`src/rtl/gpu_video_pkg.sv`:
```
// Shared video types and pixel packing used by both the VGA master read path
// and the Avalon-ST frame sink write path.
package gpu_video_pkg;

  localparam int R_UI = 29;
  localparam int R_LI = 20;
  localparam int G_UI = 19;
  localparam int G_LI = 10;
  localparam int B_UI = 9;
  localparam int B_LI = 0;

  typedef logic [29:0] rgb30_t;

  typedef enum logic [1:0] {ST_IDLE, ST_RECV, ST_FLUSH} sink_state_e;

  // Keeps the top width/3 bits of each 10-bit channel; B lands at the LSBs.
  function automatic logic [29:0] pack_color(input rgb30_t c, input int width);
    logic [29:0] r;
    int          w;
    int          lsb;
    r = '0;
    w = width / 3;
    for (int k = 0; k < 3; k++) begin
      lsb = (k == 0) ? B_LI : ((k == 1) ? G_LI : R_LI);
      for (int b = 0; b < 10; b++)
        if (b < w) r[k*w + b] = c[lsb + 10 - w + b];
    end
    return r;
  endfunction

endpackage

```
`src/rtl/frame_addr_gen.sv`:
```
// Pixel counter plus band address / core index, stepped without a divider.
// Holds the position of the next pixel; restart rebases to pixel 0 this cycle.
module frame_addr_gen
  import gpu_video_pkg::*;
#(
  parameter int TOTAL  = 480000,
  parameter int BAND   = 48000,
  parameter int ADDR_W = 32,
  parameter int SEL_W  = 4
) (
  input  logic              clk,
  input  logic              rst_n,
  input  logic              advance_i,
  input  logic              restart_i,
  output logic [$clog2(TOTAL)-1:0] pc_o,
  output logic [ADDR_W-1:0] addr_o,
  output logic [SEL_W-1:0]  sel_o,
  output logic              band_end_o,
  output logic              frame_last_o
);
  localparam int PC_W = $clog2(TOTAL);

  logic [PC_W-1:0]   pc_q, pc_d, pc_b;
  logic [ADDR_W-1:0] addr_q, addr_d, addr_b;
  logic [SEL_W-1:0]  sel_q, sel_d, sel_b;
  logic              last_b, bend_b;

  assign pc_o         = pc_q;
  assign addr_o       = addr_q;
  assign sel_o        = sel_q;
  assign band_end_o   = (addr_q == ADDR_W'(BAND - 1));
  assign frame_last_o = (pc_q == PC_W'(TOTAL - 1));

  always_comb begin
    pc_b   = restart_i ? '0 : pc_q;
    addr_b = restart_i ? '0 : addr_q;
    sel_b  = restart_i ? '0 : sel_q;
    last_b = restart_i ? (TOTAL == 1) : frame_last_o;
    bend_b = restart_i ? (BAND == 1) : band_end_o;
    pc_d   = pc_b;
    addr_d = addr_b;
    sel_d  = sel_b;
    if (advance_i) begin
      if (last_b) begin
        pc_d   = '0;
        addr_d = '0;
        sel_d  = '0;
      end else begin
        pc_d = pc_b + 1'b1;
        if (bend_b) begin
          addr_d = '0;
          sel_d  = sel_b + 1'b1;
        end else begin
          addr_d = addr_b + 1'b1;
        end
      end
    end
  end

  always_ff @(posedge clk or negedge rst_n) begin
    if (!rst_n) begin
      pc_q   <= '0;
      addr_q <= '0;
      sel_q  <= '0;
    end else begin
      pc_q   <= pc_d;
      addr_q <= addr_d;
      sel_q  <= sel_d;
    end
  end

endmodule

```
`src/rtl/avst_frame_sink.sv`:
```
// Avalon-ST video sink: frames 30-bit RGB beats into banded PPU memory writes.
// Optional AVST_SINK_STATS_EN adds saturating good/bad frame counters.
module avst_frame_sink
  import gpu_video_pkg::*;
#(
  parameter int VGA_WIDTH     = 800,
  parameter int VGA_HEIGHT    = 600,
  parameter int CORES_COUNT   = 10,
  parameter int BUFFER_ADDR_W = 32,
  parameter int COLOR_WIDTH   = 16,
  localparam int SEL_W        = (CORES_COUNT > 1) ? $clog2(CORES_COUNT) : 1
) (
  input  logic                     clk,
  input  logic                     resetn,
  input  logic [29:0]              s_data,
  input  logic                     s_startofpacket,
  input  logic                     s_endofpacket,
  input  logic                     s_valid,
  output logic                     s_ready,
  output logic [COLOR_WIDTH-1:0]   wdata,
  output logic [BUFFER_ADDR_W-1:0] waddress,
  output logic [SEL_W-1:0]         wselect,
  output logic                     write,
  input  logic                     wready,
`ifdef AVST_SINK_STATS_EN
  output logic [15:0]              frames_ok,
  output logic [15:0]              frames_bad,
`endif
  output logic                     frame_done,
  output logic                     err_short,
  output logic                     err_long
);
  localparam int VGA_SIZE  = VGA_WIDTH * VGA_HEIGHT;
  localparam int BAND_SIZE = VGA_WIDTH * VGA_HEIGHT / CORES_COUNT;

  sink_state_e               state_q;
  logic                      write_q, done_q, short_q, long_q;
  logic [COLOR_WIDTH-1:0]    wdata_q;
  logic [BUFFER_ADDR_W-1:0]  waddr_q, ag_addr;
  logic [SEL_W-1:0]          wsel_q, ag_sel;
  logic [$clog2(VGA_SIZE)-1:0] ag_pc;
  logic                      ag_bend, ag_last;
  logic                      accept, sop, eop, pix_take;
  logic [29:0]               pix_full;
  logic                      unused_ok;

  // Ready depends only on the output register, never on s_valid.
  assign s_ready  = !write_q || wready;
  assign accept   = s_valid && s_ready;
  assign sop      = accept && s_startofpacket;
  assign eop      = s_endofpacket;
  assign pix_take = sop || (accept && state_q == ST_RECV);
  assign pix_full = pack_color(s_data, COLOR_WIDTH);
  assign unused_ok = &{1'b0, ag_bend, ag_pc, pix_full};

  frame_addr_gen #(
    .TOTAL (VGA_SIZE),
    .BAND  (BAND_SIZE),
    .ADDR_W(BUFFER_ADDR_W),
    .SEL_W (SEL_W)
  ) u_addr (
    .clk         (clk),
    .rst_n       (resetn),
    .advance_i   (pix_take),
    .restart_i   (sop),
    .pc_o        (ag_pc),
    .addr_o      (ag_addr),
    .sel_o       (ag_sel),
    .band_end_o  (ag_bend),
    .frame_last_o(ag_last)
  );

  always_ff @(posedge clk or negedge resetn) begin
    if (!resetn) begin
      state_q <= ST_IDLE;
      write_q <= 1'b0;
      wdata_q <= '0;
      waddr_q <= '0;
      wsel_q  <= '0;
      done_q  <= 1'b0;
      short_q <= 1'b0;
      long_q  <= 1'b0;
    end else begin
      done_q  <= 1'b0;
      short_q <= 1'b0;
      long_q  <= 1'b0;
      if (write_q && wready) write_q <= 1'b0;
      if (pix_take) begin
        write_q <= 1'b1;
        wdata_q <= pix_full[COLOR_WIDTH-1:0];
        waddr_q <= sop ? '0 : ag_addr;
        wsel_q  <= sop ? '0 : ag_sel;
      end
      if (accept) begin
        // An SOP always restarts; it is an error only if it cuts a frame short.
        if (s_startofpacket) begin
          if (eop || state_q == ST_RECV) short_q <= 1'b1;
          state_q <= eop ? ST_IDLE : ST_RECV;
        end else begin
          case (state_q)
            ST_RECV: begin
              if (ag_last) begin
                if (eop) begin
                  done_q  <= 1'b1;
                  state_q <= ST_IDLE;
                end else begin
                  long_q  <= 1'b1;
                  state_q <= ST_FLUSH;
                end
              end else if (eop) begin
                short_q <= 1'b1;
                state_q <= ST_IDLE;
              end
            end
            ST_FLUSH: if (eop) state_q <= ST_IDLE;
            default:  state_q <= ST_IDLE;
          endcase
        end
      end
    end
  end

  assign write      = write_q;
  assign wdata      = wdata_q;
  assign waddress   = waddr_q;
  assign wselect    = wsel_q;
  assign frame_done = done_q;
  assign err_short  = short_q;
  assign err_long   = long_q;

`ifdef AVST_SINK_STATS_EN
  logic [15:0] ok_q, bad_q;

  always_ff @(posedge clk or negedge resetn) begin
    if (!resetn) begin
      ok_q  <= '0;
      bad_q <= '0;
    end else begin
      if (done_q && ok_q != 16'hFFFF) ok_q <= ok_q + 16'd1;
      if ((short_q || long_q) && bad_q != 16'hFFFF) bad_q <= bad_q + 16'd1;
    end
  end

  assign frames_ok  = ok_q;
  assign frames_bad = bad_q;
`endif

endmodule
```
`config.mk`:
```
export PLATFORM = ihp-sg13g2
export DESIGN_NAME = avst_frame_sink
export DESIGN_NICKNAME = d
export VERILOG_FILES = /design/src/rtl/gpu_video_pkg.sv /design/src/rtl/frame_addr_gen.sv /design/src/rtl/avst_frame_sink.sv
export SDC_FILE = /design/constraint.sdc
export NUM_CORES = 1
export LEC_CHECK = 0
export ABC_AREA = 1
export BUFFER_PORTS_ARGS = -buffer_cell sg13g2_buf_2
export CELL_PAD_IN_SITES_DETAIL_PLACEMENT = 0
export CELL_PAD_IN_SITES_GLOBAL_PLACEMENT = 2
export CORE_MARGIN = 20
export CORE_UTILIZATION = 37
export CTS_BUF_LIST = sg13g2_buf_16
export DETAILED_ROUTE_END_ITERATION = 10
export HOLD_SLACK_MARGIN = 0.12
export PLACE_DENSITY_LB_ADDON = 0.12
export SYNTH_ARGS = -nofsm -noshare
export SYNTH_HDL_FRONTEND = slang
export SYNTH_HIERARCHICAL = 1
export SYNTH_SLANG_ARGS = --single-unit
export TNS_END_PERCENT = 50
```
`constraint.sdc`:
```
create_clock -name clk -period 2.7 [get_ports clk]
set_clock_uncertainty 0.15 [all_clocks]
set_input_delay 0.135 -clock clk [delete_from_list [all_inputs] [get_ports clk]]
set_output_delay 0.135 -clock clk [all_outputs]
set_load 0.1 [all_outputs]
```
==> qor.txt, run 1 <==
Routed wire per std cell -> 26.7 um
Cells after synthesis -> 682
P_leak -> 985 nW
Share of post-route cells with drive strength above 1 -> 14.5%
Highest-count cells in the layout ignoring fill and taps -> 153 x nand2_1, 112 x dfrbpq_1, 90 x inv_1, 78 x buf_2, 72 x buf_1
Fin crit period -> 2.56 ns
Maximum VDD drop -> 0.00600 V
Via count -> 5168
Util after Layout -> 45.4%
Hold Crit Class -> reg2reg
DRT Pass-1 Iters -> 5
CTS H-tree depth -> 4
FF+latch count, synth -> 112
Critical path class -> in2reg
Area after DPL -> 0.0111 mm^2
Area contributors post-synth -> dfrbpq_1 52%, nand2_1 11%, nand4_1 6.1%
Nets -> 881
Most common cell after layout, fill and taps aside -> nand2_1
First-pass GRT wire length -> 34800 um
Pins over their fanout limit -> 1
Filler cells -> 1685
Initial antenna violation count -> 0
CTS Buf Count -> 17
Synthesized area -> 0.0105 mm^2
Post-route DRC violation count -> 0
Port buffer count -> 76
Clk sink count -> 112
Slew Viols, Final -> 0
Synth Area per Inst -> 15.4 um^2
Total die area -> 0.0435 mm^2
Flop pwr share -> 56.6%
Worst slew margin -> 88.9%
Post-Layout Inst Area -> 0.0124 mm^2
HPWL after DPL -> 17600 um
Global-route usage over all layers -> 7.02%
Hold slack -> 0.140 ns
Metal2 Wirelength -> 10900 um
CP Max Fanout -> 5
Gp weighted congestion -> 0.463
Switching Fraction -> 20.4%
Drt total wl -> 22500 um
Most used DFF post-synth -> dfrbpq_1
Mapped Nets -> 718
Unrepaired setup endpoints after global routing -> true
Share of the synthesized area in the top cell type -> 52.2%
Multi-input gate area -> 0.00399 mm^2
Tap cells -> 0
Internal power -> 3.38 mW
Via density -> 6.13
Area growth syn-to-layout -> 17.8%
Gate power share -> 11.1%
CP Data Arrival Time -> 2.52 ns
Yosys top cell by area -> dfrbpq_1
Core footprint -> 0.0273 mm^2
DIE HEIGHT -> 209 um
Actual slew at the worst max-slew pin -> 0.278 ns
CTS root buffer -> buf_16
Max-cap violations -> 0
Reg area -> 0.00549 mm^2
Seq/Total Area, Yosys -> 52.2%
Final-report hold violation count -> 0
CP Launch Type -> input pin
Initial core utilization -> 38.5%
Violated checks -> fanout limit
Final setup viols -> 0
Wire length on Metal3 -> 10700 um
Switching pwr -> 0.870 mW
Library cells used by synthesis -> 33
Die W -> 209 um
CTS max path bufs -> 2
Yosys synthesis warning count -> 4
Final ANT Viol Nets -> 0
Core Rows -> 43
Io pins -> 93
Clk slew on worst S/H paths -> 0.03 ns
CTS tree -> done
Power Density -> 344 mW/mm^2
Worst Setup End Kind -> flop
Status -> complete, but fails checks
DRT iter0 DRCs -> 195
Fmax -> 0.391 GHz
Largest net degree at the start of global routing -> 17
Worst EP required -> 2.66 ns
Clock power frac -> 32.3%
Final period utilization -> 94.8%
Grt ovf -> 0
Vias in the first global route -> 5279
Worst-Skew Late Latency -> 0.22 ns
# diodes -> 0
Metal4 Wirelength -> 851 um
[final cells by class]
| class | instances | area share (%) |
|---|---|---|
| tie | 1 | 0.0586 |
| timing repair buffer | 172 | 12.8 |
| inverter | 96 | 4.37 |
| clock buffer | 17 | 6.23 |
| multi-input combinational | 445 | 32.2 |
| sequential | 112 | 44.3 |
[metrics by stage]
| stage | setup TNS [ns] | std cells | total power [mW] | setup WS [ns] |
|---|---|---|---|---|
| 3_5_place_dp | 0 | 792 | 2.88 | 0.218 |
| 5_1_grt | -0.0701 | 843 | 4.38 | -0.0701 |
| 4_1_cts | 0 | 831 | 4.28 | 0.0712 |
| 3_3_place_gp | 0 | 792 | 2.87 | 0.241 |
| 6_report | 0 | 843 | 4.26 | 0.140 |
| 2_1_floorplan | 0 | 682 | 2.79 | 0.211 |
[path summary, 6_finish.rpt]
kind                                    from  slack [ns]  cells past startpoint                end
min in group asynchronous             resetn        0.37                      2         wselect[1]
max in group asynchronous             resetn        1.24                      5           wdata[4]
worst min register to register  waddress[19]        0.14                      2       waddress[19]
worst max register to register    state_q[1]        0.30                     17  u_addr/addr_o[31]
worst max-delay path                  wready        0.14                     19  u_addr/addr_o[31]
worst min-delay path            waddress[19]        0.14                      2       waddress[19]
[per-layer routing]
metal,vias to the layer above,share of wire (%),global-route usage [%]
Metal3,119,48,11.9
Metal4,4,3.8,0.484
Metal2,2372,48,16.2
Metal1,2673,-,-
Metal5,-,0.013,0
[registers in the layout (all words and copies together), names as in the netlist, 2 cells and up]
signal / count
u_addr/addr_o: 32
state_q: 2
waddress: 32
wselect: 4
u_addr/sel_o: 4
u_addr/pc_o: 19
wdata: 15
[timing repair]
action,4_1_cts,5_1_grt
setup endpoints to repair,0,12
hold endpoints to repair,28,0
setup buffers,0,12
gates resized for setup,0,7
hold buffers,22,0
[cell families after synthesis]
group                  Yosys count  share of synthesized area, %
AND/OR/NAND/NOR                373                          30.7
other                            1                        0.0690
buffers and inverters          124                          10.0
flip-flops                     112                          52.2
XOR/XNOR                        11                          1.52
AO/OA/AOI/OAI                   61                          5.45
[worst max-delay path, stage by stage]
cell and delay [ns]:
dlygate4sd3_1 0.36, buf_2 0.08, inv_1 0.05, a21oi_2 0.09, inv_2 0.07, nor2_2 0.06
inv_2 0.06, nand2_2 0.08, nor2_2 0.08, nand4_1 0.19, nor3_2 0.16, nand4_1 0.19
nor3_2 0.17, nand4_1 0.24, nor3_2 0.19, buf_1 0.12, nand4_1 0.10, nand2_1 0.06
nor2b_1 0.04
[synthesized netlist by cell type (2+ instances only)]
| cell type | n |
|---|---|
| nand2_1 | 154 |
| dfrbpq_1 | 112 |
| inv_1 | 90 |
| nand4_1 | 59 |
| nor2_1 | 55 |
| nor3_1 | 32 |
| a21oi_1 | 27 |
| o21ai_1 | 27 |
| nor4_1 | 19 |
| nand3_1 | 16 |
| buf_8 | 14 |
| nor2b_1 | 13 |
| buf_1 | 9 |
| xnor2_1 | 7 |
| a22oi_1 | 5 |
| nand2_2 | 5 |
| nor3_2 | 5 |
| and2_1 | 4 |
| inv_2 | 4 |
| xor2_1 | 4 |
| and3_1 | 3 |
| buf_2 | 3 |
| buf_16 | 2 |
| inv_4 | 2 |
| nand2b_1 | 2 |
| nor2_2 | 2 |
[power groups by stage]
stage	clock (mW)	sequential (mW)	combinational, mW
after floorplan	0	2.61	0.178
after global placement	0	2.42	0.449
after detailed placement	0	2.43	0.451
after CTS	1.40	2.41	0.473
after global routing	1.46	2.42	0.502
final	1.38	2.41	0.471
Power figures use the tool's default switching activity.
==> run 2, diff against run 1 <==
--- a/config.mk
+++ b/config.mk
@@ -19,4 +19,3 @@
 export SYNTH_HDL_FRONTEND = slang
 export SYNTH_HIERARCHICAL = 1
 export SYNTH_SLANG_ARGS = --single-unit
-export TNS_END_PERCENT = 50
==> constraint.sdc (replaced) <==
create_clock -name clk -period 2.7 [get_ports clk]
set_clock_uncertainty 0.15 [all_clocks]
set_input_delay 0.54 -clock clk [delete_from_list [all_inputs] [get_ports clk]]
set_output_delay 0.54 -clock clk [all_outputs]
set_load 0.1 [all_outputs]
==> run 2 against run 1 <==
  * The run still ends with fanout limit unresolved
  * Core utilization is 0.96 points lower
  * Combinational power is 4.2% lower
  * Final area is 2.1% lower
==> qor.txt, run 2 (same netlist as run 1, synthesis figures left out) <==
Most common cell after layout, fill and taps aside -> nand2_1
Tap cells -> 0 (unchanged)
Critical path class -> in2reg
Largest net degree at the start of global routing -> 17 (unchanged)
Unrepaired setup endpoints after global routing -> false
Drt total wl -> 22400 um (-0.34%)
Post-route DRC violation count -> 0 (unchanged)
Via count -> 5085 (-1.6%)
Wire length on Metal3 -> 11000 um (+2.5%)
Hold Crit Class -> reg2reg
Gp weighted congestion -> 0.461 (-0.50%)
Maximum VDD drop -> 0.0135 V (+130%)
# diodes -> 0 (unchanged)
Total die area -> 0.0435 mm^2 (unchanged)
Vias in the first global route -> 5247 (-0.61%)
Port buffer count -> 76 (unchanged)
Routed wire per std cell -> 26.8 um (+0.37%)
Worst slew margin -> 88.9% (about the same)
Io pins -> 93 (unchanged)
Actual slew at the worst max-slew pin -> 0.279 ns (+0.00102 ns)
Area after DPL -> 0.0113 mm^2 (+1.4%)
Power Density -> 349 mW/mm^2 (+1.7%)
DRT Pass-1 Iters -> 4 (-1)
CP Launch Type -> input pin
DIE HEIGHT -> 209 um (unchanged)
Nets -> 875 (-0.68%)
Core Rows -> 43 (unchanged)
Highest-count cells in the layout ignoring fill and taps -> 154 x nand2_1, 112 x dfrbpq_1, 90 x inv_1, 86 x buf_1, 80 x buf_2
Status -> complete, but fails checks
Total Power -> 4.24 mW (-0.46%)
Post-Layout Inst Area -> 0.0121 mm^2 (-2.1%)
Worst Setup End Kind -> flop
Grt ovf -> 0 (unchanged)
Slew Viols, Final -> 0 (unchanged)
Fmax -> 0.395 GHz (+1.1%)
Post-CTS Hold Buffers -> 0 (-100%)
Core footprint -> 0.0273 mm^2 (unchanged)
DRT iter0 DRCs -> 207 (+6.2%)
Worst EP required -> 2.64 ns (-0.02 ns)
Violated checks -> fanout limit
Final setup viols -> 0 (unchanged)
Clk slew on worst S/H paths -> 0.03 ns (about the same)
Final-report hold violation count -> 0 (unchanged)
CTS Buf Count -> 17 (unchanged)
Metal4 Wirelength -> 569 um (-33%)
Filler cells -> 1710 (+1.5%)
Hold slack -> 0.138 ns (-0.00175 ns)
Initial core utilization -> 38.5% (unchanged)
Final period utilization -> 93.7% (-1.1 points)
First-pass GRT wire length -> 34300 um (-1.3%)
CP Data Arrival Time -> 2.47 ns (-0.05 ns)
Die W -> 209 um (unchanged)
Pins over their fanout limit -> 1 (unchanged)
CP Max Fanout -> 4 (-1)
Share of post-route cells with drive strength above 1 -> 14.2% (-0.25 points)
Worst-Skew Late Latency -> 0.22 ns (about the same)
Top Layer Used -> Metal5
CTS tree -> done
Clk sink count -> 112 (unchanged)
Initial antenna violation count -> 0 (unchanged)
Via density -> 6.08 (-0.90%)
HPWL after DPL -> 17700 um (+0.89%)
P_leak -> 996 nW (+1.1%)
Fin crit period -> 2.53 ns (-0.0287 ns)
Area growth syn-to-layout -> 15.3%
CTS root buffer -> buf_16
Global-route usage over all layers -> 6.94% (-0.079 points)
CTS max path bufs -> 2 (unchanged)
CTS H-tree depth -> 4 (unchanged)
Final ANT Viol Nets -> 0 (unchanged)
Max-cap violations -> 0 (unchanged)
Metal2 Wirelength -> 10800 um (-0.57%)
-- run 2: cell types whose count changed in the layout (fill, tap and decap cells not counted), moves of 2 or more --
cell           previous run  this run
dlygate4sd3_1            22         0
nor3_2                    7         5
nor3_1                   30        32
buf_1                    72        86
buf_2                    78        80
-- run 2: what timing repair did --
item                       in CTS  in global routing
setup buffers                   0                  7
setup endpoints to repair       0                  4
gates resized for setup         0                  1
-- run 2: power by group --
group / internal, mW / switching (mW)
clock: 0.909 / 0.468
sequential: 2.36 / 0.0450
combinational: 0.0968 / 0.354
-- run 2: cell type report --
class	count	area, um^2	share of cell area, %
Clock buffer	17	771	6.36
Inverter	96	541	4.46
Multi-Input combinational cell	445	3970	32.7
Sequential cell	112	5490	45.3
Tie cell	1	7.26	0.0599
Timing Repair Buffer	166	1350	11.1
-- run 2: critical path, stage by stage --
cell and delay, ns:
buf_2 0.05, inv_1 0.04, a21oi_2 0.13, nand2_2 0.07, inv_1 0.09, nand2_2 0.11
nor2_2 0.08, nand4_1 0.21, nor3_2 0.17, nand4_1 0.18, nor3_2 0.12, nand4_1 0.14
buf_2 0.12, nor3_2 0.13, buf_2 0.12, inv_1 0.04, o21ai_1 0.09, a21oi_1 0.05
-- run 2: through the flow --
step	utilization (%)	setup TNS, ns	instances	setup WS, ns
after floorplan	-	0	682	0.112
after global placement	41.4	0	813	0.0198
after detailed placement	41.4	-0.0153	813	-0.0153
after CTS	44.2	0	830	0.224
after global routing	44.4	0	837	0.00111
final	44.4	0	837	0.169
-- run 2: final timing paths --
kind	cells past startpoint	endpoint	start	slack, ns
max in group asynchronous	4	u_addr/addr_o[11]	resetn	1.34
min reg2reg	2	wdata[2]	wdata[2]	0.14
min	2	wdata[2]	wdata[2]	0.14
min in group asynchronous	1	wselect[1]	resetn	0.42
max	18	u_addr/addr_o[29]	wready	0.17
max reg2reg	18	u_addr/addr_o[29]	state_q[1]	0.35
-- run 2: routing by layer --
metal	up-vias	track usage, %
Metal2	2346	15.8
Metal4	2	0.103
Metal3	87	12.2
Metal5	-	0
Metal1	2650	-
==> run 3, diff against run 2 <==
--- a/config.mk
+++ b/config.mk
@@ -9,13 +9,13 @@
 export BUFFER_PORTS_ARGS = -buffer_cell sg13g2_buf_2
 export CELL_PAD_IN_SITES_DETAIL_PLACEMENT = 0
 export CELL_PAD_IN_SITES_GLOBAL_PLACEMENT = 2
+export CORE_ASPECT_RATIO = 1.75
 export CORE_MARGIN = 20
-export CORE_UTILIZATION = 37
+export CORE_UTILIZATION = 30
 export CTS_BUF_LIST = sg13g2_buf_16
 export DETAILED_ROUTE_END_ITERATION = 10
 export HOLD_SLACK_MARGIN = 0.12
 export PLACE_DENSITY_LB_ADDON = 0.12
 export SYNTH_ARGS = -nofsm -noshare
 export SYNTH_HDL_FRONTEND = slang
-export SYNTH_HIERARCHICAL = 1
 export SYNTH_SLANG_ARGS = --single-unit
==> run 3 against run 2 <==
  * Sequential share of layout area rose by 2.2 points
  * Critical endpoint is now u_addr.pc_o[17]
  * The flow still finishes with violations (fanout limit)
  * Routed wire length is 1.8% higher
  * Core utilization down 8.4 points
  * Worst setup slack better by 0.28 ns
  * Via count fell by 11%
  * Maximum frequency grew 12%
  * Hold slack better by 0.0024 ns
==> qor.txt, run 3 <==
Top-count cell post-synth -> dfrbpq_1
Most frequent cells after synthesis -> 112 x dfrbpq_1, 88 x nand2_1, 75 x inv_1
Initial core utilization -> 30.7% (-7.8 points)
Worst slew margin -> 84.4% (-4.4 points)
First-pass GRT wire length -> 34100 um (-0.52%)
CP Data Arrival Time -> 2.19 ns (-0.28 ns)
Yosys top cell by area -> dfrbpq_1
Top Layer Used -> Metal5
Synth Area per Inst -> 16.2 um^2 (+5.3%)
CP Max Fanout -> 7 (+3)
Share of the synthesized area in the top cell type -> 55.7% (+3.5 points)
Hold Crit Class -> reg2reg
HPWL after DPL -> 18200 um (+2.8%)
Clk sink count -> 112 (unchanged)
DIE HEIGHT -> 280 um (+34%)
Most common cell after layout, fill and taps aside -> dfrbpq_1
Wire length on Metal3 -> 9810 um (-11%)
Actual slew at the worst max-slew pin -> 0.390 ns (+0.111 ns)
Via density -> 6.21 (+2.2%)
CTS H-tree depth -> 4 (unchanged)
Fin crit period -> 2.25 ns (-0.280 ns)
Critical Path Start -> s_startofpacket
Largest net degree at the start of global routing -> 17 (unchanged)
Max-cap violations -> 0 (unchanged)
Maximum VDD drop -> 0.00579 V (-57%)
Io pins -> 93 (unchanged)
Worst-Skew Late Latency -> 0.22 ns (about the same)
Critical path class -> in2reg
Power Density -> 374 mW/mm^2 (+7.1%)
Post-CTS Setup Bufs -> 0 (unchanged)
Post-CTS Hold Buffers -> 0 (unchanged)
Worst R2R Path Depth -> 13 (-5)
Yosys synthesis warning count -> 1 (-3)
Die W -> 177 um (-15%)
Grt ovf -> 0 (unchanged)
Tap cells -> 0 (unchanged)
Resized Gates After CTS -> 0 (unchanged)
Mapped Nets -> 643 (-10%)
CTS tree -> done
Highest-count cells in the layout ignoring fill and taps -> 112 x dfrbpq_1, 88 x nand2_1, 81 x buf_2, 75 x inv_1, 68 x nor2_1
Worst Setup End Kind -> flop
CTS max path bufs -> 2 (unchanged)
Drt total wl -> 22800 um (+1.8%)
Port buffer count -> 76 (unchanged)
Slew Viols, Final -> 0 (unchanged)
Area growth syn-to-layout -> 17.3%
Via count -> 4547 (-11%)
Metal2 Wirelength -> 12400 um (+15%)
Clk slew on worst S/H paths -> 0.03 ns (about the same)
Area contributors post-synth -> dfrbpq_1 56%, nand2_1 6.5%, nor2_1 5.0%
Vias in the first global route -> 4772 (-9.1%)
Worst EP required -> 2.64 ns (about the same)
FF-to-FF End -> u_addr.pc_o[17]
Final period utilization -> 83.4% (-10 points)
Core footprint -> 0.0321 mm^2 (+17%)
Crit path capture -> u_addr.pc_o[17]
Area after DPL -> 0.0108 mm^2 (-4.6%)
Worst hold stages -> 2 (unchanged)
Setup TNS -> 0 ns (unchanged)
Seq/Total Area, Yosys -> 55.7% (+3.5 points)
CTS Buf Count -> 17 (unchanged)
DRT iter0 DRCs -> 213 (+2.9%)
Gp weighted congestion -> 0.516 (+12%)
Unrepaired setup endpoints after global routing -> false
Final ANT Viol Nets -> 0 (unchanged)
Fmax -> 0.444 GHz (+12%)
Routed wire per std cell -> 31.2 um (+16%)
FF+latch count, synth -> 112 (unchanged)
Initial antenna violation count -> 0 (unchanged)
Post-route DRC violation count -> 0 (unchanged)
Metal4 Wirelength -> 584 um (+2.6%)
CTS root buffer -> buf_16
Most used DFF post-synth -> dfrbpq_1
CP Launch Type -> input pin
Nets -> 770 (-12%)
Synthesized area -> 0.00985 mm^2 (-6.3%)
Global-route usage over all layers -> 6.33% (-0.61 points)
Cells after synthesis -> 607 (-11%)
Core Rows -> 62 (+44%)
Pins over their fanout limit -> 1 (unchanged)
Final setup viols -> 0 (unchanged)
Reg2reg start -> write
Violated checks -> fanout limit
R2r setup slk -> 0.64 ns (+0.29 ns)
Total die area -> 0.0495 mm^2 (+14%)
Final-report hold violation count -> 0 (unchanged)
Share of post-route cells with drive strength above 1 -> 17.3% (+3.1 points)
Status -> complete, but fails checks
Library cells used by synthesis -> 29 (-12%)
Post-Layout Inst Area -> 0.0116 mm^2 (-4.7%)
P_leak -> 1320 nW (+33%)
# diodes -> 0 (unchanged)
DRT Pass-1 Iters -> 4 (unchanged)
-- run 3: how the worst min path moves through the flow --
stage	start	end	slack [ns]
detailed placement	waddress[27]	waddress[27]	0.13
CTS	waddress[14]	waddress[14]	0.14
floorplan	u_addr.sel_o[0]	u_addr.sel_o[0]	0.13
global placement	wselect[1]	wselect[1]	0.13
global route	waddress[23]	waddress[23]	0.16
finish	waddress[6]	waddress[6]	0.14
-- run 3: cells by family after synthesis --
logic type | count (synthesis) | share of synthesized area [%]
AND/OR/NAND/NOR | 295 | 26.2
buffers and inverters | 101 | 6.15
multiplexers | 21 | 3.87
other | 1 | 0.0737
XOR/XNOR | 8 | 1.18
flip-flops | 112 | 55.7
AO/OA/AOI/OAI | 69 | 6.83
-- run 3: critical path, stage by stage --
cell and delay, ns:
buf_2 0.09, inv_2 0.08, nor3_1 0.06, buf_1 0.16, buf_1 0.16, nor2b_1 0.12, nand2_2 0.14, nor3_2 0.13
nand2_1 0.12, nor3_2 0.14, nand4_1 0.24, xnor2_1 0.15, nor2b_1 0.06
-- run 3: area by class of cell --
cell class,count,area (um^2)
Clock buffer,17,771
Fill cell,2132,20500
Inverter,81,452
Multi-Input combinational cell,393,3750
Sequential cell,112,5490
Tie cell,1,7.26
Timing Repair Buffer,128,1080
-- run 3: per-stage QoR --
step / worst slack, ns / hold slack (ns) / total power [mW] / cells / utilization (%)
3_5_place_dp: 0.231 / 0.132 / 2.95 / 715 / 33.6
2_1_floorplan: 0.827 / 0.132 / 2.80 / 607 / -
4_1_cts: 0.464 / 0.143 / 4.37 / 732 / 36.0
6_report: 0.449 / 0.140 / 4.32 / 732 / 36.0
3_3_place_gp: 0.235 / 0.129 / 2.95 / 715 / 33.6
5_1_grt: 0.254 / 0.159 / 4.45 / 732 / 36.0
-- run 3: metal layers --
metal | vias up | GRT usage (%)
Metal5 | - | 0
Metal4 | 2 | 0.0551
Metal3 | 85 | 9.49
Metal2 | 2117 | 16.6
Metal1 | 2343 | -
-- run 3: report_power, final --
part | switching [mW] | total, mW | internal, mW
Sequential | 0.0363 | 2.40 | 2.37
Combinational | 0.403 | 0.526 | 0.122
Clock | 0.485 | 1.40 | 0.909
